Note: the PDK is modified. The flow below ran on ASAP7 with modified .lib files, in which the cells' delays, pin capacitances and power were randomly rescaled. The results are therefore not those of the original ASAP7. The other PDK files (.lef, .gds, wire RC) are unchanged.

==> src/rtl/muldiv_pkg.sv <==
// Shared definitions for the HI/LO multiply/divide sequencer: op codes,
// FSM states and the iteration-counter width helper.
package muldiv_pkg;

   localparam logic [1:0] OP_MULTU = 2'b00;
   localparam logic [1:0] OP_MULT  = 2'b01;
   localparam logic [1:0] OP_DIVU  = 2'b10;
   localparam logic [1:0] OP_DIV   = 2'b11;

   typedef enum logic [2:0] {
      IDLE,
      PREP,
      RUN,
      FIX,
      DONE_S
   } state_t;

   function automatic int cnt_w(input int w);
      return (w > 1) ? $clog2(w) : 1;
   endfunction

   localparam int MD_WIDTH = 32;
   localparam int MD_CNT_W = cnt_w(MD_WIDTH);

endpackage

==> src/rtl/muldiv_step.sv <==
// One iteration of the sequencer: shift-add multiply or restoring-divide step
// on a {upper, lower} accumulator, purely combinational.
module muldiv_step #(
   parameter int WIDTH = 32
) (
   input  logic                 is_div,
   input  logic [2*WIDTH-1:0]   acc_in,
   input  logic [WIDTH-1:0]     mag,
   output logic [2*WIDTH-1:0]   acc_out
);

   logic [WIDTH:0] sum;
   logic [WIDTH:0] trial;
   logic [WIDTH:0] diff;

   // trial never exceeds 2*mag-1, so diff[WIDTH] is a clean borrow flag.
   always_comb begin
      sum     = {1'b0, acc_in[2*WIDTH-1:WIDTH]} + {1'b0, mag};
      trial   = acc_in[2*WIDTH-1:WIDTH-1];
      diff    = trial - {1'b0, mag};
      acc_out = {1'b0, acc_in[2*WIDTH-1:1]};
      if (is_div) begin
         if (!diff[WIDTH]) begin
            acc_out = {diff[WIDTH-1:0], acc_in[WIDTH-2:0], 1'b1};
         end else begin
            acc_out = {trial[WIDTH-1:0], acc_in[WIDTH-2:0], 1'b0};
         end
      end else if (acc_in[0]) begin
         acc_out = {sum, acc_in[WIDTH-1:1]};
      end
   end

endmodule

==> src/rtl/hilo_muldiv_seq.sv <==
// HI/LO register owner running MULT/MULTU/DIV/DIVU one bit per clock.
// Optional macro HILO_ZERO_SKIP_EN: skip the iterations when either operand is zero.
module hilo_muldiv_seq
   import muldiv_pkg::*;
#(
   parameter int WIDTH = MD_WIDTH
) (
   input  logic              CLK,
   input  logic              RST,
   input  logic              START,
   input  logic [1:0]        OP,
   input  logic [WIDTH-1:0]  A,
   input  logic [WIDTH-1:0]  B,
   input  logic              HI_WE,
   input  logic              LO_WE,
   input  logic [WIDTH-1:0]  WDATA,
   output logic              BUSY,
   output logic              DONE,
   output logic [WIDTH-1:0]  HI,
   output logic [WIDTH-1:0]  LO
);

   localparam int CW = cnt_w(WIDTH);
   localparam logic [CW-1:0] LAST = CW'(WIDTH - 1);

   state_t               state_q, state_d;
   logic [1:0]           op_q, op_d;
   logic [WIDTH-1:0]     a_q, a_d, b_q, b_d;
   logic [WIDTH-1:0]     mag_q, mag_d;
   logic                 sa_q, sa_d, sb_q, sb_d;
   logic [2*WIDTH-1:0]   acc_q, acc_d;
   logic [CW-1:0]        cnt_q, cnt_d;
   logic [WIDTH-1:0]     hi_q, hi_d, lo_q, lo_d;

   logic                 is_div, is_signed;
   logic [WIDTH-1:0]     mag_a, mag_b, quo, rem;
   logic [2*WIDTH-1:0]   prod, step_acc;

   assign is_div    = (op_q == OP_DIVU) || (op_q == OP_DIV);
   assign is_signed = (op_q == OP_MULT) || (op_q == OP_DIV);

   muldiv_step #(.WIDTH(WIDTH)) u_step (
      .is_div  (is_div),
      .acc_in  (acc_q),
      .mag     (mag_q),
      .acc_out (step_acc)
   );

   always_comb begin
      state_d = state_q;
      op_d    = op_q;
      a_d     = a_q;
      b_d     = b_q;
      mag_d   = mag_q;
      sa_d    = sa_q;
      sb_d    = sb_q;
      acc_d   = acc_q;
      cnt_d   = cnt_q;
      hi_d    = hi_q;
      lo_d    = lo_q;

      mag_a = (is_signed && a_q[WIDTH-1]) ? -a_q : a_q;
      mag_b = (is_signed && b_q[WIDTH-1]) ? -b_q : b_q;
      prod  = (sa_q ^ sb_q) ? -acc_q : acc_q;
      quo   = (sa_q ^ sb_q) ? -acc_q[WIDTH-1:0] : acc_q[WIDTH-1:0];
      rem   = sa_q ? -acc_q[2*WIDTH-1:WIDTH] : acc_q[2*WIDTH-1:WIDTH];

      case (state_q)
         IDLE: begin
            if (HI_WE) hi_d = WDATA;
            if (LO_WE) lo_d = WDATA;
            if (START) begin
               state_d = PREP;
               op_d    = OP;
               a_d     = A;
               b_d     = B;
            end
         end
         // Upper half starts cleared; the multiplier/dividend rides in the lower half.
         PREP: begin
            sa_d    = is_signed && a_q[WIDTH-1];
            sb_d    = is_signed && b_q[WIDTH-1];
            mag_d   = is_div ? mag_b : mag_a;
            acc_d   = {{WIDTH{1'b0}}, (is_div ? mag_a : mag_b)};
            cnt_d   = '0;
            state_d = RUN;
`ifdef HILO_ZERO_SKIP_EN
            if ((a_q == '0) || (b_q == '0)) begin
               acc_d   = '0;
               state_d = FIX;
            end
`endif
         end
         RUN: begin
            acc_d = step_acc;
            cnt_d = cnt_q + CW'(1);
            if (cnt_q == LAST) begin
               cnt_d   = '0;
               state_d = FIX;
            end
         end
         FIX: begin
            if (is_div && (b_q == '0)) begin
               hi_d = a_q;
               lo_d = '1;
            end else if (is_div) begin
               hi_d = rem;
               lo_d = quo;
            end else begin
               hi_d = prod[2*WIDTH-1:WIDTH];
               lo_d = prod[WIDTH-1:0];
            end
            state_d = DONE_S;
         end
         DONE_S: state_d = IDLE;
         default: state_d = IDLE;
      endcase
   end

   always_ff @(posedge CLK) begin
      if (RST) begin
         state_q <= IDLE;
         op_q    <= '0;
         a_q     <= '0;
         b_q     <= '0;
         mag_q   <= '0;
         sa_q    <= 1'b0;
         sb_q    <= 1'b0;
         acc_q   <= '0;
         cnt_q   <= '0;
         hi_q    <= '0;
         lo_q    <= '0;
      end else begin
         state_q <= state_d;
         op_q    <= op_d;
         a_q     <= a_d;
         b_q     <= b_d;
         mag_q   <= mag_d;
         sa_q    <= sa_d;
         sb_q    <= sb_d;
         acc_q   <= acc_d;
         cnt_q   <= cnt_d;
         hi_q    <= hi_d;
         lo_q    <= lo_d;
      end
   end

   assign BUSY = (state_q != IDLE);
   assign DONE = (state_q == DONE_S);
   assign HI   = hi_q;
   assign LO   = lo_q;

endmodule

==> config.mk <==
export PLATFORM = asap7
export DESIGN_NAME = hilo_muldiv_seq
export DESIGN_NICKNAME = d
export VERILOG_FILES = /design/src/rtl/muldiv_pkg.sv /design/src/rtl/muldiv_step.sv /design/src/rtl/hilo_muldiv_seq.sv
export SDC_FILE = /design/constraint.sdc
export NUM_CORES = 1
export LEC_CHECK = 0
export BC_NLDM_LIB_FILES = /design/modified/asap7sc7p5t_AO_RVT_FF_nldm_211120.lib /design/modified/asap7sc7p5t_INVBUF_RVT_FF_nldm_220122.lib /design/modified/asap7sc7p5t_OA_RVT_FF_nldm_211120.lib /design/modified/asap7sc7p5t_SIMPLE_RVT_FF_nldm_211120.lib /design/modified/asap7sc7p5t_SEQ_RVT_FF_nldm_220123.lib
export BUFFER_PORTS_ARGS = -buffer_cell BUFx4_ASAP7_75t_R
export CORE_ASPECT_RATIO = 0.7
export CORE_MARGIN = 1
export CORE_UTILIZATION = 35
export CORNER = BC
export DETAILED_ROUTE_END_ITERATION = 7
export PLACE_DENSITY = 0.64
export SYNTH_ARGS = -nofsm -noshare
export SYNTH_HDL_FRONTEND = slang
export SYNTH_SLANG_ARGS = --single-unit
==> constraint.sdc <==
# times in ps, capacitances in fF
create_clock -name CLK -period 470 [get_ports CLK]
set_clock_uncertainty 5 [all_clocks]
set_input_delay 94 -clock CLK [delete_from_list [all_inputs] [get_ports CLK]]
set_output_delay 94 -clock CLK [all_outputs]
set_load 0.5 [all_outputs]
==> asap7_excerpts/config.mk <==
# Some lines of asap7/config.mk
# A value set with ?= is a default, which the design's own settings replace.
export DONT_USE_CELLS          = *x1p*_ASAP7* *xp*_ASAP7*
export DONT_USE_CELLS          += SDF* ICG*
export IO_PLACER_H             ?= M4
export IO_PLACER_V             ?= M5
export MIN_ROUTING_LAYER       ?= M2
export MIN_CLK_ROUTING_LAYER   ?= M4
export MAX_ROUTING_LAYER       ?= M7
==> asap7_excerpts/tech.lef <==
# Some lines of asap7/lef/asap7_tech_1x_201209.lef
LAYER M2
  TYPE ROUTING ;
  DIRECTION HORIZONTAL ;
  WIDTH 0.018 ;
  PITCH 0.045 0.036 ;
END M2
LAYER M3
  TYPE ROUTING ;
  DIRECTION VERTICAL ;
  PITCH 0.036 ;
  WIDTH 0.018 ;
END M3
LAYER M4
  TYPE ROUTING ;
  DIRECTION HORIZONTAL ;
  PITCH 0.048 ;
  WIDTH 0.024 ;
END M4
LAYER M5
  TYPE ROUTING ;
  DIRECTION VERTICAL ;
  PITCH 0.048 ;
  WIDTH 0.024 ;
END M5
LAYER M6
  TYPE ROUTING ;
  DIRECTION HORIZONTAL ;
  PITCH 0.064 ;
  WIDTH 0.032 ;
END M6
LAYER M7
  TYPE ROUTING ;
  DIRECTION VERTICAL ;
  PITCH 0.064 ;
  WIDTH 0.032 ;
  TYPE ROUTING ;
  DIRECTION VERTICAL ;
END M7
# Some lines of asap7/lef/asap7sc7p5t_28_R_1x_220121a.lef
SITE asap7sc7p5t
  CLASS CORE ;
  SIZE 0.054 BY 0.270 ;
END asap7sc7p5t
==> asap7_excerpts/setRC.tcl <==
# Some lines of asap7/setRC.tcl
# kohm/um and fF/um, for estimates until the routed wires are extracted.
set_layer_rc -layer M2 -resistance 4.62311E-02 -capacitance 1.84542E-01
set_layer_rc -layer M3 -resistance 3.63251E-02 -capacitance 1.53955E-01
set_layer_rc -layer M4 -resistance 2.03083E-02 -capacitance 1.89434E-01
set_layer_rc -layer M5 -resistance 1.93005E-02 -capacitance 1.71593E-01
set_layer_rc -layer M6 -resistance 1.18619E-02 -capacitance 1.76146E-01
set_layer_rc -layer M7 -resistance 1.25311E-02 -capacitance 1.47030E-01
set_wire_rc -signal -resistance 3.23151E-02 -capacitance 1.73323E-01
set_wire_rc -clock -resistance 5.13971E-02 -capacitance 1.44549E-01
==> asap7_excerpts/modified/cells.lib <==
/* Modified .lib (not the original ASAP7 values) */
/* Excerpt of the modified library that the flow read. Cells: for some kinds of gate, the type with
   the most instances after synthesis (run 1). It also covers part of the worst setup path after
   synthesis (run 1). Some of that path's arcs have their delay table, with only the index points
   near the path's slews and loads. Where several tables fit an arc's edges, the slowest sets its
   delay; tables that set no delay on this path are left out. The other tables are samples, cut to
   their first index points. Units and nominal conditions, the same in each file, are given once.
   Other cells, attributes and tables are omitted. */
/* /design/modified/asap7sc7p5t_AO_RVT_FF_nldm_211120.lib (modified) */
library (asap7sc7p5t_AO_RVT_FF_nldm_211120) {
  delay_model : table_lookup;
  capacitive_load_unit (1,ff);
  leakage_power_unit : "1pW";
  time_unit : "1ps";
  voltage_unit : "1V";
  nom_voltage : 0.77;
  lu_table_template (delay_template_7x7_x1) {
    variable_1 : input_net_transition;
    variable_2 : total_output_net_capacitance;
  }
  power_lut_template (power_template_7x7_x1) {
    variable_1 : input_transition_time;
    variable_2 : total_output_net_capacitance;
  }
  cell (AO21x1_ASAP7_75t_R) {
    area : 0.08748;
    leakage_power () {
      value : 57.4106;
    }
    pin (Y) {
      direction : output;
      function : "(A1 * A2) + (B)";
      internal_power () {
        related_pin : "B";
        when : "(!A1 * !A2)";
        rise_power (power_template_7x7_x1) {
          index_1 ("5, 10");
          index_2 ("0.72, 1.44, 2.88");
          values ( \
            "0.139511, 0.146074, 0.151766", \
            "0.132812, 0.138212, 0.144104" \
          );
        }
      }
    }
    pin (A1) {
      direction : input;
      capacitance : 0.675809;
    }
    pin (A2) {
      direction : input;
      capacitance : 0.691249;
    }
    pin (B) {
      direction : input;
      capacitance : 0.691565;
    }
  }
  cell (AOI221x1_ASAP7_75t_R) {
    area : 0.20412;
    pin (Y) {
      direction : output;
      function : "(!A1 * !B1 * !C) + (!A1 * !B2 * !C) + (!A2 * !B1 * !C) + (!A2 * !B2 * !C)";
      timing () {
        related_pin : "B1";
        timing_sense : negative_unate;
        timing_type : combinational;
        when : "(A1 * !A2 * B2 * !C)";
        cell_rise (delay_template_7x7_x1) {
          index_1 ("10, 20, 40");
          index_2 ("2.88, 5.76, 11.52");
          values ( \
            "16.182, 25.4631, 43.9342", \
            "18.1751, 27.4932, 45.9482", \
            "21.6891, 31.5721, 50.1101" \
          );
        }
      }
    }
    pin (A1) {
      direction : input;
      capacitance : 1.06347;
    }
    pin (A2) {
      direction : input;
      capacitance : 1.01338;
    }
    pin (B1) {
      direction : input;
      capacitance : 1.06608;
    }
    pin (B2) {
      direction : input;
      capacitance : 1.02155;
    }
    pin (C) {
      direction : input;
      capacitance : 1.03914;
    }
  }
}
/* /design/modified/asap7sc7p5t_INVBUF_RVT_FF_nldm_220122.lib (modified) */
library (asap7sc7p5t_INVBUF_RVT_FF_nldm_211120) {
  lu_table_template (delay_template_7x7_x1) {
    variable_1 : input_net_transition;
    variable_2 : total_output_net_capacitance;
  }
  cell (BUFx2_ASAP7_75t_R) {
    area : 0.0729;
    leakage_power () {
      value : 47.8382;
    }
    pin (Y) {
      direction : output;
      function : "A";
    }
    pin (A) {
      direction : input;
      capacitance : 0.628976;
    }
  }
  cell (BUFx3_ASAP7_75t_R) {
    area : 0.08748;
    pin (Y) {
      direction : output;
      function : "A";
      timing () {
        related_pin : "A";
        timing_sense : positive_unate;
        timing_type : combinational;
        cell_fall (delay_template_7x7_x1) {
          index_1 ("10, 20, 40");
          index_2 ("5.76, 11.52");
          values ( \
            "23.7246, 30.0121", \
            "27.7668, 34.071", \
            "34.0975, 40.5258" \
          );
        }
      }
    }
    pin (A) {
      direction : input;
      capacitance : 0.755929;
    }
  }
  cell (INVx1_ASAP7_75t_R) {
    area : 0.04374;
    leakage_power () {
      value : 15.6558;
    }
    pin (Y) {
      direction : output;
      function : "!A";
      timing () {
        related_pin : "A";
        timing_sense : negative_unate;
        timing_type : combinational;
        cell_rise (delay_template_7x7_x1) {
          index_1 ("20, 40");
          index_2 ("1.44, 2.88");
          values ( \
            "11.4391, 15.9136", \
            "15.2323, 21.2263" \
          );
        }
      }
    }
    pin (A) {
      direction : input;
      capacitance : 0.888831;
    }
  }
}
/* /design/modified/asap7sc7p5t_OA_RVT_FF_nldm_211120.lib (modified) */
library (asap7sc7p5t_OA_RVT_FF_nldm_211120) {
  lu_table_template (delay_template_7x7_x1) {
    variable_1 : input_net_transition;
    variable_2 : total_output_net_capacitance;
  }
  cell (OA211x2_ASAP7_75t_R) {
    area : 0.11664;
    leakage_power () {
      value : 108.771;
    }
    pin (Y) {
      direction : output;
      function : "(A1 * B * C) + (A2 * B * C)";
      timing () {
        related_pin : "A1";
        timing_sense : positive_unate;
        timing_type : combinational;
        cell_rise (delay_template_7x7_x1) {
          index_1 ("5, 10, 20");
          index_2 ("1.44, 2.88");
          values ( \
            "13.9385, 16.0153", \
            "14.9607, 16.9686", \
            "16.9287, 18.9854" \
          );
        }
      }
    }
    pin (A1) {
      direction : input;
      capacitance : 0.562813;
    }
    pin (A2) {
      direction : input;
      capacitance : 0.593236;
    }
    pin (B) {
      direction : input;
      capacitance : 0.454498;
    }
    pin (C) {
      direction : input;
      capacitance : 0.465151;
    }
  }
}
/* /design/modified/asap7sc7p5t_SIMPLE_RVT_FF_nldm_211120.lib (modified) */
library (asap7sc7p5t_SIMPLE_RVT_FF_nldm_250407) {
  lu_table_template (delay_template_7x7) {
    variable_1 : input_net_transition;
    variable_2 : total_output_net_capacitance;
  }
  power_lut_template (power_template_7x7) {
    variable_1 : input_transition_time;
    variable_2 : total_output_net_capacitance;
  }
  cell (AND2x2_ASAP7_75t_R) {
    area : 0.08748;
    cell_leakage_power : 64.8865;
    leakage_power () {
      value : 64.8865;
    }
    pin (Y) {
      direction : output;
      function : "(A * B)";
    }
    pin (A) {
      direction : input;
      capacitance : 0.689943;
    }
    pin (B) {
      direction : input;
      capacitance : 0.703953;
    }
  }
  cell (AND3x1_ASAP7_75t_R) {
    area : 0.08748;
    pin (Y) {
      direction : output;
      function : "(A * B * C)";
      timing () {
        related_pin : "C";
        timing_sense : positive_unate;
        timing_type : combinational;
        cell_rise (delay_template_7x7) {
          index_1 ("10, 20");
          index_2 ("0.72, 1.44");
          values ( \
            "20.6526, 23.669", \
            "22.043, 25.0695" \
          );
        }
      }
    }
    pin (A) {
      direction : input;
      capacitance : 0.797053;
    }
    pin (B) {
      direction : input;
      capacitance : 0.747185;
    }
    pin (C) {
      direction : input;
      capacitance : 0.787409;
    }
  }
  cell (MAJx2_ASAP7_75t_R) {
    area : 0.13122;
    cell_leakage_power : 68.8392;
    leakage_power () {
      value : 68.8392;
    }
    pin (Y) {
      direction : output;
      function : "(A * B) + (A * C) + (B * C)";
      timing () {
        related_pin : "C";
        timing_sense : positive_unate;
        timing_type : combinational;
        when : "(!A * B)";
        cell_fall (delay_template_7x7) {
          index_1 ("10, 20, 40");
          index_2 ("1.44, 2.88");
          values ( \
            "21.666, 24.3105", \
            "24.2061, 26.845", \
            "28.3037, 31.0129" \
          );
        }
      }
    }
    pin (A) {
      direction : input;
      capacitance : 0.798708;
    }
    pin (B) {
      direction : input;
      capacitance : 1.51335;
    }
    pin (C) {
      direction : input;
      capacitance : 1.30324;
    }
  }
  cell (NAND2x1_ASAP7_75t_R) {
    area : 0.08748;
    cell_leakage_power : 49.6555;
    leakage_power () {
      value : 49.6555;
    }
    pin (Y) {
      direction : output;
      function : "(!A) + (!B)";
    }
    pin (A) {
      direction : input;
      capacitance : 1.33794;
    }
    pin (B) {
      direction : input;
      capacitance : 1.33988;
    }
  }
  cell (NAND3x1_ASAP7_75t_R) {
    area : 0.16038;
    pin (Y) {
      direction : output;
      function : "(!A) + (!B) + (!C)";
      timing () {
        related_pin : "B";
        timing_sense : negative_unate;
        timing_type : combinational;
        cell_rise (delay_template_7x7) {
          index_1 ("10, 20, 40");
          index_2 ("0.72, 1.44");
          values ( \
            "8.89388, 10.5744", \
            "11.4246, 13.2878", \
            "15.1911, 17.5837" \
          );
        }
      }
    }
    pin (A) {
      direction : input;
      capacitance : 1.76164;
    }
    pin (B) {
      direction : input;
      capacitance : 1.71363;
    }
    pin (C) {
      direction : input;
      capacitance : 1.65343;
    }
  }
  cell (NOR2x1_ASAP7_75t_R) {
    area : 0.08748;
    cell_leakage_power : 33.4872;
    leakage_power () {
      value : 33.4872;
    }
    pin (Y) {
      direction : output;
      function : "(!A * !B)";
      timing () {
        related_pin : "A";
        timing_sense : negative_unate;
        timing_type : combinational;
        cell_rise (delay_template_7x7) {
          index_1 ("5, 10");
          index_2 ("0.72, 1.44, 2.88");
          values ( \
            "7.07036, 9.03887, 12.889", \
            "8.34035, 10.3717, 14.2411" \
          );
        }
      }
    }
    pin (A) {
      direction : input;
      capacitance : 1.22017;
    }
    pin (B) {
      direction : input;
      capacitance : 1.23669;
    }
  }
  cell (OR3x1_ASAP7_75t_R) {
    area : 0.08748;
    cell_leakage_power : 50.2366;
    leakage_power () {
      value : 50.2366;
    }
    pin (Y) {
      direction : output;
      function : "(A) + (B) + (C)";
      timing () {
        related_pin : "B";
        timing_sense : positive_unate;
        timing_type : combinational;
        cell_fall (delay_template_7x7) {
          index_1 ("5, 10, 20");
          index_2 ("1.44, 2.88");
          values ( \
            "20.9101, 24.9981", \
            "21.9193, 26.0023", \
            "24.0293, 28.121" \
          );
        }
      }
    }
    pin (A) {
      direction : input;
      capacitance : 0.777897;
    }
    pin (B) {
      direction : input;
      capacitance : 0.729693;
    }
    pin (C) {
      direction : input;
      capacitance : 0.769059;
    }
  }
  cell (XNOR2x2_ASAP7_75t_R) {
    area : 0.16038;
    cell_leakage_power : 81.8135;
    leakage_power () {
      value : 81.8135;
    }
    pin (Y) {
      direction : output;
      function : "(A * B) + (!A * !B)";
      timing () {
        related_pin : "B";
        timing_sense : negative_unate;
        timing_type : combinational;
        when : "!A";
        cell_fall (delay_template_7x7) {
          index_1 ("20, 40");
          index_2 ("1.44, 2.88, 5.76");
          values ( \
            "26.2869, 28.7482, 32.7952", \
            "28.7976, 31.2364, 35.2486" \
          );
        }
      }
      internal_power () {
        related_pin : "B";
        rise_power (power_template_7x7) {
          index_1 ("5, 10");
          index_2 ("1.44, 2.88");
          values ( \
            "1.81939, 1.8481", \
            "1.80201, 1.829" \
          );
        }
      }
    }
    pin (A) {
      direction : input;
      capacitance : 1.02813;
    }
    pin (B) {
      direction : input;
      capacitance : 0.963623;
    }
  }
}
/* /design/modified/asap7sc7p5t_SEQ_RVT_FF_nldm_220123.lib (modified) */
library (asap7sc7p5t_SEQ_RVT_FF_nldm_220123) {
  lu_table_template (delay_template_7x7) {
    variable_1 : input_net_transition;
    variable_2 : total_output_net_capacitance;
  }
  power_lut_template (passive_power_template_7x1) {
    variable_1 : input_transition_time;
  }
  cell (DFFHQNx1_ASAP7_75t_R) {
    area : 0.2916;
    leakage_power () {
      value : 149.191;
    }
    pin (QN) {
      direction : output;
      function : "IQN";
      timing () {
        related_pin : "CLK";
        timing_sense : non_unate;
        timing_type : rising_edge;
        cell_fall (delay_template_7x7) {
          index_1 ("5, 10");
          index_2 ("0.72, 1.44, 2.88");
          values ( \
            "26.7434, 29.7049, 34.4994", \
            "28.0092, 30.9732, 35.7689" \
          );
        }
      }
    }
    pin (CLK) {
      direction : input;
      capacitance : 0.469809;
      internal_power () {
        when : "(!D * !QN)";
        fall_power (passive_power_template_7x1) {
          index_1 ("5, 10");
          values ( \
            "0.693441, 0.687844" \
          );
        }
      }
    }
    pin (D) {
      direction : input;
      capacitance : 0.559215;
    }
    ff (IQN,IQNN) {
      clocked_on : "CLK";
      next_state : "!D";
    }
  }
}
The following results are with the modified .lib, not the original.
Use of the excerpt's cells after synthesis (run 1)
cells by type
  cell type                      count  area (um^2)
  DFFHQNx1                       236    68.818
  AO21x1                         235    20.558
  BUFx2                          212    15.455
  INVx1                          203    8.879
  XNOR2x2                        193    30.953
  AND2x2                         189    16.534
  NAND2x1                        178    15.571
  OA211x2                        167    19.479
  AND3x1                         117    10.235
  NOR2x1                         97     8.486
  OR3x1                          88     7.698
  MAJx2                          36     4.724
  BUFx3                          10     0.875
  NAND3x1                        7      1.123
  AOI221x1                       3      0.612
  types not in the excerpt (34)  655    82.202
  all cells                      2626   312.202

Slew, load and delay along the worst setup path after synthesis (run 1)
Ideal clock, no wire load.

start of the path
  kind = register -> register
  launch clock arrival = 0.0 ps

arc by arc
  cell type  pins     edge in and out  slew at the input (ps)  fanout  load capacitance (fF)  cell delay (ps)
  DFFHQNx1   CLK->QN  rise->fall       0.0                     1       0.63                   25.1
  BUFx2      A->Y     fall->fall       10.2                    7       6.02                   28.0
  INVx1      A->Y     fall->rise       23.5                    3       2.04                   14.1
  AND2x2     A->Y     rise->rise       17.7                    1       2.00                   20.8
  FAx1       CI->CON  rise->fall       12.4                    2       2.18                   20.0
  MAJx2      C->Y     fall->fall       34.5                    3       1.86                   28.0
  OA211x2    A2->Y    fall->fall       10.8                    2       1.25                   16.9
  OA211x2    A1->Y    fall->fall       7.8                     2       1.75                   16.9
  OR3x1      B->Y     fall->fall       8.7                     3       2.61                   25.0
  AOI221x1   B1->Y    fall->rise       16.9                    4       3.30                   18.9
  XNOR2x2    B->Y     rise->fall       30.6                    3       2.12                   28.8
  BUFx3      A->Y     fall->fall       10.4                    10      7.31                   25.6
  BUFx3      A->Y     fall->fall       20.0                    10      10.56                  33.0
  NAND3x1    B->Y     fall->rise       27.0                    1       0.79                   12.9
  AND3x1     C->Y     rise->rise       13.9                    1       0.56                   20.5
  OA211x2    A1->Y    rise->rise       10.1                    1       0.56                   13.8

at the end point
  arrival time = 348.3 ps
  data required time = 452.6 ps
  path slack = 104.3 ps

The following results are with the modified .lib, not the original.
==> flow_summary.ini, run 1 <==
[clocking]
path_clk_slew_ps = 29
cts_setup_buffers = 0
ctsHoldBuffers = 0
numCtsBuffers = 12
cts_tree = done
clk_latency_ps = 91
cts_htree_levels = 1
root_buffer = BUFx8
cts_buffer_depth = 3
ctsResizeCount = 0
clock-sinks = 236

[timing]
hold-worst-slack_ps = 22.4
hold_viol = 0
setup_viol = 0
period_share_pct = 87.8
maxSlewHeadroom_pct = 27.2
rsz0062_at_grt = false
fmax_ghz = 2.42
tns_ps = 0
fin_ws_ps = 57.4
finalMaxSlewViolations = 0
worst_pin_slew_ps = 233
post-route-min-period_ps = 413

[worst_hold_path]
min_to = b_q[4]$_SDFFE_PP0P_
holdPathStages = 2
hold_class = primary input to flop
min_from = B[4]

[worst_setup_path]
startpoint_type = flop
rrSetupSlack_ps = 57
path_class = flop to flop
crit_fanout = 34
worstPathRequired_ps = 536
reg2regPathDepth = 10
timing.rr.start = b_q[0]$_SDFFE_PP0P_
arrival_ps = 478
worstReg2RegEnd = LO[3]$_SDFFE_PP0P_
cp-end-kind = flop

[yosys]
ys_ff_latch = 236
synth_area_leaders = DFFHQNx1, XNOR2x2, AO21x1
syn_inst = 2626
yosysWarnings = 1
mappedNetlistNets = 2731
synthTopCellsByCount = DFFHQNx1, AO21x1, BUFx2
synth.distinct_cells = 49
synth_top_cell_area_share_pct = 22.0
yosysSeqAreaShare_pct = 22.0
synthArstFlopShare_pct = 0
yosysMostFrequentCell = DFFHQNx1
synth-main-ff-cell = DFFHQNx1
netlist_area_sq_um = 312
yosysTopAreaCell = DFFHQNx1
avgSynthCellArea_sq_um = 0.119

[status]
status = finished clean

[global_route]
track_usage_pct = 10.9
grt-ovfl-total = 0
grt_pass1_vias = 21200
grt_pass1_wl_microns = 13700
grt_max_degree = 64

[cells_and_area]
drive_above_1_share_pct = 42.1
antenna_cells = 0
final_nets = 2750
synthToLayoutAreaGrowth_pct = 5.66
fin_cells = 2882

[floorplanning]
core_sq_um = 885
dieArea_sq_um = 1020
rows = 92
io_pins = 169
initial_core_util_pct = 35.3
die_h_microns = 27.0
fp.dieW_microns = 37.7

[place]
dpl.cell_count = 2862
place_congestion = 0.654
io_buffers = 168
dp_hpwl_microns = 7660
pre_cts_slack_ps = 78.5

[routing]
final_antenna_net_count = 0
drt_first_pass_iters = 4
drtIter0Drc = 853
wl_per_cell_microns = 3.37
vias = 26100
drt-total-wl_microns = 9710
via_per_inst = 9.06
drc = 0

[pwr]
power_density_nw_per_um2 = 8720
p_clk_share_pct = 19.3
p_sw_mw = 0.997
seq_power_share_pct = 31.6
power_mw = 2.88
comb_power_share_pct = 49.1
p_leak_nw = 174
netSwitchingFraction_pct = 34.7
vdd_drop_max_v = 0.00378
p_int_mw = 1.88

[run]
cap_viol_max_count = 0
worst max-delay path: stages, from the launching register on:
cell      delay (ps)
DFFHQNx1          48
AND4x2            44
AND4x2            42
AND4x2            41
AND5x2            48
INVx4             14
OR2x6             32
AND2x4            50
AO221x1           28
OA21x2            10
NOR2x1             7
cell families after synthesis:
kind of cell	after synthesis	share of synthesized area (%)
adder cells (fa/ha/maj)	38	1.64
buffers and inverters	432	8.43
AND/OR/NAND/NOR	858	25.2
XOR/XNOR	255	13.1
flip-flops	236	22.0
AO/OA/AOI/OAI	807	29.6
registers in the layout, indices dropped and copies added (netlist names):
signal,count
acc_q,64
LO,32
HI,32
a_q,32
b_q,32
op_q,2
state_q,3
cnt_q,5
sa_q,1
sb_q,1
mag_q,32
worst max-delay path by stage:
stage	to	cells past startpoint	slack [ps]	startpoint
global route	LO[3]$_SDFFE_PP0P_	10	48	b_q[0]$_SDFFE_PP0P_
global placement	LO[27]$_SDFFE_PP0P_	9	80	b_q[0]$_SDFFE_PP0P_
floorplan	acc_q[41]$_SDFFE_PP0P_	15	104	mag_q[0]$_SDFFE_PP0P_
detailed placement	acc_q[54]$_SDFFE_PP0P_	13	78	mag_q[0]$_SDFFE_PP0P_
finish	LO[3]$_SDFFE_PP0P_	10	57	b_q[0]$_SDFFE_PP0P_
CTS	LO[3]$_SDFFE_PP0P_	10	64	b_q[0]$_SDFFE_PP0P_
power by group through the flow:
| stage | sequential [mW] | clock [mW] | combinational, mW |
|---|---|---|---|
| 6_report | 0.908 | 0.556 | 1.41 |
| 3_5_place_dp | 0.933 | 0 | 1.39 |
| 3_3_place_gp | 0.933 | 0 | 1.39 |
| 4_1_cts | 0.905 | 0.551 | 1.39 |
| 2_1_floorplan | 0.881 | 0 | 1.22 |
| 5_1_grt | 0.912 | 0.572 | 1.44 |
final cells by class:
class / instances / area, sq um
inverter: 205 / 9.07
tap: 231 / 6.74
clock inverter: 3 / 0.219
sequential: 236 / 68.8
multi-input combinational: 1958 / 217
fill: 4298 / 555
timing repair buffer: 232 / 23.4
clock buffer: 17 / 4.52
stage by stage:
step           cell area [sq um]  utilization [%]
4_1_cts                      330             37.3
6_report                     330             37.3
2_1_floorplan                312                -
3_3_place_gp                 325             36.7
5_1_grt                      330             37.3
3_5_place_dp                 325             36.7
cell usage in the layout, fill, tap and decap left out, types with 8 or more instances in the layout:
master	instances
OAI22x1	16
OAI21x1	39
BUFx3	55
AOI21x1	47
DFFHQNx1	235
BUFx16f	12
OA211x2	167
INVx1	201
NOR2x1	97
AND2x2	189
XNOR2x2	193
BUFx4	168
MAJx2	36
OA22x2	14
AND5x1	20
AOI211x1	24
AO21x1	235
BUFx6f	8
AOI22x1	8
NAND2x1	177
OR2x2	59
AO22x1	18
OA21x2	107
AO32x1	39
AND3x1	116
OR4x1	17
OR3x1	88
AO221x1	68
XOR2x2	61
AND4x1	68
layer usage:
| layer | global-route usage [%] | wire [microns] | vias to the layer above |
|---|---|---|---|
| M6 | 0 | 7 | 0 |
| M3 | 17.5 | 3810 | 2202 |
| M5 | 1.10 | 145 | 10 |
| M1 | - | - | 9316 |
| M2 | 29.0 | 4050 | 14400 |
| M4 | 6.37 | 1700 | 190 |
| M7 | 0 | 0 | - |
Power figures use the tool's default switching activity.
==> inputs of run 2 (changes only) <==
Settings changed: RECOVER_POWER from default to 25.
The following results are with the modified .lib, not the original.
==> run 2 against run 1 <==
Effect of this change:
- flip-flop and latch count did not move
- clock power barely moved
- maximum frequency fell by 0.63%
- global-route usage did not move
- critical endpoint unchanged
- highest routed layer unchanged
==> flow_summary.ini, run 2 (same netlist as run 1, synthesis figures left out) <==
[status]
status = finished clean

[worst_setup_path]
crit_start = b_q[0]$_SDFFE_PP0P_
rrSetupSlack_ps = 55
cp-end-kind = flop
crit_fanout = 34
timing.rr.start = b_q[0]$_SDFFE_PP0P_
reg2regPathDepth = 10
setup.worst_path.end = LO[3]$_SDFFE_PP0P_
startpoint_type = flop
worstReg2RegEnd = LO[3]$_SDFFE_PP0P_
arrival_ps = 481
path_class = flop to flop
worstPathRequired_ps = 536

[routing]
vias = 26100
final_antenna_net_count = 0
drt-total-wl_microns = 9710
drtIter0Drc = 852
via_per_inst = 9.07
drc = 0
wl_per_cell_microns = 3.37
drt_first_pass_iters = 4

[timing]
post-route-min-period_ps = 415
tns_ps = 0
setup_viol = 0
period_share_pct = 88.3
hold-worst-slack_ps = 21.7
fmax_ghz = 2.41
rsz0062_at_grt = false
maxSlewHeadroom_pct = 25.6
worst_pin_slew_ps = 238
hold_viol = 0
finalMaxSlewViolations = 0

[clocking]
numCtsBuffers = 12
ctsResizeCount = 0
clock-sinks = 236
cts_setup_buffers = 0
clk_latency_ps = 90
root_buffer = BUFx8
cts_tree = done
cts_htree_levels = 1
ctsHoldBuffers = 0
cts_buffer_depth = 3
path_clk_slew_ps = 31

[floorplanning]
dieArea_sq_um = 1020
io_pins = 169
fp.dieW_microns = 37.7
core_sq_um = 885
rows = 92
die_h_microns = 27.0
initial_core_util_pct = 35.3

[cells_and_area]
synthToLayoutAreaGrowth_pct = 5.64
drive_above_1_share_pct = 42.0
final_nets = 2750
largest_reg_flops = 64
regMostFlops = acc_q
final_cell_mix = DFFHQNx1, AO21x1, INVx1, XNOR2x2, AND2x2
antenna_cells = 0
finalInstanceArea_sq_um = 330

[pwr]
vdd_drop_max_v = 0.00378
power_density_nw_per_um2 = 8720
p_leak_nw = 174

[place]
dp_hpwl_microns = 7660
place_area_sq_um = 325
io_buffers = 168
place_congestion = 0.654

[worst_hold_path]
hold_class = primary input to flop

[run]
cap_viol_max_count = 0

[global_route]
grt-ovfl-total = 0
grt_max_degree = 64
grt_pass1_vias = 21200
track_usage_pct = 10.9
grt_pass1_wl_microns = 13700
==> run 2: worst min-delay path by stage <==
stage,depth (start not counted),slack [ps],endpoint,from
after global routing,2,18,b_q[1]$_SDFFE_PP0P_,B[1]
final,2,22,a_q[13]$_SDFFE_PP0P_,A[13]
after floorplan,1,28,HI[5]$_SDFFE_PP0P_,HI[5]$_SDFFE_PP0P_
after detailed placement,1,29,HI[5]$_SDFFE_PP0P_,HI[5]$_SDFFE_PP0P_
after global placement,1,29,HI[5]$_SDFFE_PP0P_,HI[5]$_SDFFE_PP0P_
after CTS,2,18,b_q[3]$_SDFFE_PP0P_,B[3]
==> run 2: routing by layer <==
layer	global-route usage [%]	share of wire [%]	vias up	wire (microns)
M7	0	0	-	0
M6	0	0.062	0	6
M5	1.10	1.5	6	147
M4	6.37	17	196	1700
M3	17.5	39	2209	3810
M2	29.0	42	14400	4050
M1	-	-	9316	-
==> run 2: area by class of cell <==
cell class	instances	area (sq um)
Clock buffer	17	4.52
Fill cell	4301	555
Multi-Input combinational cell	1958	217
Timing Repair Buffer	232	23.3
Clock inverter	3	0.219
Tap cell	231	6.74
Sequential cell	236	68.8
Inverter	205	9.04
==> run 2: per-stage QoR <==
| step | total power [mW] | utilization, % | cells | worst slack, ps |
|---|---|---|---|---|
| 2_1_floorplan | 2.10 | - | 2626 | 104 |
| 3_5_place_dp | 2.32 | 36.7 | 2862 | 78.5 |
| 6_report | 2.88 | 37.3 | 2882 | 54.8 |
| 5_1_grt | 2.93 | 37.3 | 2882 | 48.2 |
| 3_3_place_gp | 2.32 | 36.7 | 2861 | 80.2 |
| 4_1_cts | 2.85 | 37.3 | 2882 | 64.1 |
==> run 2: critical path, stage by stage (launching register included) <==
cell,delay [ps]
DFFHQNx1,48
AND4x2,44
AND4x2,42
AND4x2,41
AND5x2,48
INVx4,14
OR2x6,32
AND2x4,52
AO221x1,28
OA21x2,10
NOR2x1,7
==> run 2: report_power, final <==
part           switching [mW]  total, mW  internal [mW]
Combinational           0.608       1.41          0.803
Sequential              0.110      0.908          0.797
Clock                   0.278      0.556          0.278
Total                   0.997       2.88           1.88
==> inputs of run 3 (changes only) <==
Settings changed: SETUP_SLACK_MARGIN from default to 20.0, SYNTH_HIERARCHICAL from default to 1, SYNTH_MINIMUM_KEEP_SIZE from default to 0.
The following results are with the modified .lib, not the original.
==> run 3 against run 2 <==
Effect of this change:
- synthesized area rose by 5.3%
- core utilization fell by 0.057 points
- cell count rose by 4.9%
- combinational power rose by 8%
- hold slack got worse by 3.0 ps
- register-to-register slack got worse by 28 ps
==> flow_summary.ini, run 3 <==
[clocking]
ctsResizeCount = 0
cts_tree = done
cts_setup_buffers = 0
path_clk_slew_ps = 24
ctsHoldBuffers = 0
cts_htree_levels = 1
root_buffer = BUFx8
clk_latency_ps = 94
clock-sinks = 236
cts_buffer_depth = 3
numCtsBuffers = 13

[cells_and_area]
largest_reg_flops = 64
seqCellArea_sq_um = 68.8
finalInstanceArea_sq_um = 345
fin_util_pct = 37.2
synthToLayoutAreaGrowth_pct = 4.99
antenna_cells = 0
final_nets = 2887
nFillCells = 4578
final_cell_mix = AO21x1, AND2x2, INVx1, DFFHQNx1, XNOR2x2
multi_input_area_sq_um = 230
drive_above_1_share_pct = 44.6
regMostFlops = acc_q
final_common_cell = AO21x1
fin_cells = 3024

[global_route]
grt-ovfl-total = 0
grt_pass1_wl_microns = 14300
grt_max_degree = 77
track_usage_pct = 11.1
grt_pass1_vias = 21600

[floorplanning]
initial_core_util_pct = 35.4
dieArea_sq_um = 1070
rows = 94
die_h_microns = 27.6
core_sq_um = 928
fp.dieW_microns = 38.6
io_pins = 169

[worst_setup_path]
startpoint_type = flop
arrival_ps = 528
crit_fanout = 33
cp-end-kind = flop
worstPathRequired_ps = 554
path_class = flop to flop

[place]
io_buffers = 168
pre_cts_slack_ps = 50.7
place_congestion = 0.651
dpl.cell_count = 3003
dp_hpwl_microns = 8160
place_area_sq_um = 340

[timing]
rsz0062_at_grt = false
fin_ws_ps = 26.8
period_share_pct = 94.3
maxSlewHeadroom_pct = 24.3
finalMaxSlewViolations = 0
tns_ps = 0
hold-worst-slack_ps = 18.7
setup_viol = 0
hold_viol = 0
worst_pin_slew_ps = 242
post-route-min-period_ps = 443
fmax_ghz = 2.26

[worst_hold_path]
hold_class = primary input to flop

[routing]
wl_per_cell_microns = 3.41
drt-total-wl_microns = 10300
drt_first_pass_iters = 4
drtIter0Drc = 805
drc = 0
final_antenna_net_count = 0
via_per_inst = 8.93
vias = 27000

[yosys]
yosysSeqAreaShare_pct = 20.9
yosysWarnings = 33
synth_top_cell_area_share_pct = 20.9
yosysTopAreaCell = DFFHQNx1
mappedNetlistNets = 2873
synthTopCellsByCount = AO21x1, AND2x2, INVx1
ys_ff_latch = 236
netlist_area_sq_um = 329
synth.distinct_cells = 53
yosysMostFrequentCell = AO21x1
synthArstFlopShare_pct = 0
syn_inst = 2768
synth-main-ff-cell = DFFHQNx1
synth_area_leaders = DFFHQNx1, XNOR2x2, AO21x1
avgSynthCellArea_sq_um = 0.119

[status]
status = finished clean

[run]
cap_viol_max_count = 0

[pwr]
vdd_drop_max_v = 0.00354
power_mw = 2.95
p_int_mw = 1.92
netSwitchingFraction_pct = 34.8
p_sw_mw = 1.03
p_leak_nw = 184
seq_power_share_pct = 29.6
comb_power_share_pct = 51.6
power_density_nw_per_um2 = 8540
p_clk_share_pct = 18.8
==> run 3: cell count changes after synthesis, sizes merged, moves of 25 or more <==
cell   change
NAND2     -49
OR3       -30
OA211     -25
INV       +61
AO22      +53
AO32      -29
XNOR2     +37
AO21      +44
AND4      +25
OA21      +33
AND2      +81
==> run 3: cells by family (layout without fill, tap and decap cells) <==
| group | after synthesis | in the layout | synth area share (%) |
|---|---|---|---|
| buffers and inverters | 487 | 507 | 8.98 |
| flip-flops | 236 | 236 | 20.9 |
| AO/OA/AOI/OAI | 853 | 853 | 29.8 |
| XOR/XNOR | 291 | 291 | 14.3 |
| adder cells (fa/ha/maj) | 60 | 60 | 2.44 |
| AND/OR/NAND/NOR | 841 | 841 | 23.6 |
==> run 3: area by class of cell <==
type / count / area share, %
sequential: 236 / 19.9
clock inverter: 5 / 0.253
tap: 236 / 1.99
inverter: 266 / 3.38
multi-input combinational: 2045 / 66.8
timing repair buffer: 220 / 6.44
clock buffer: 16 / 1.22
==> run 3: critical path: stages, from the launching register on <==
cell and delay, ps:
DFFHQNx2 39, INVx1 77, INVx1 101, BUFx2 92, AO21x1 28, AO22x1 21
AO21x1 15, AO21x1 13, OA211x2 18
==> run 3: routing by layer <==
layer / vias to the layer above / global-route usage (%) / routed length, microns / share of wire [%]
M7: - / 0 / 0 / 0
M6: 0 / 0.214 / 37 / 0.36
M5: 18 / 1.01 / 144 / 1.4
M4: 188 / 6.88 / 1940 / 19
M3: 2265 / 16.8 / 3870 / 38
M2: 14900 / 30.1 / 4300 / 42
M1: 9664 / - / - / -
==> run 3: path summary, 6_finish.rpt <==
path	cells after the start	to	from	slack, ps
setup reg to reg	8	acc_q[16]$_SDFFE_PP0P_	op_q[1]$_SDFFE_PP0P_	27
setup / recovery	8	acc_q[16]$_SDFFE_PP0P_	op_q[1]$_SDFFE_PP0P_	27
hold / removal	2	b_q[16]$_SDFFE_PP0P_	B[16]	19
hold reg to reg	1	mag_q[17]$_SDFFE_PP0P_	mag_q[17]$_SDFFE_PP0P_	29
==> run 3: power groups by stage <==
stage / Sequential [mW] / Clock [mW] / Combinational, mW
after floorplan: 0.871 / 0 / 1.33
after global placement: 0.899 / 0 / 1.50
after detailed placement: 0.899 / 0 / 1.50
after CTS: 0.872 / 0.553 / 1.50
after global routing: 0.876 / 0.574 / 1.56
final: 0.873 / 0.554 / 1.52
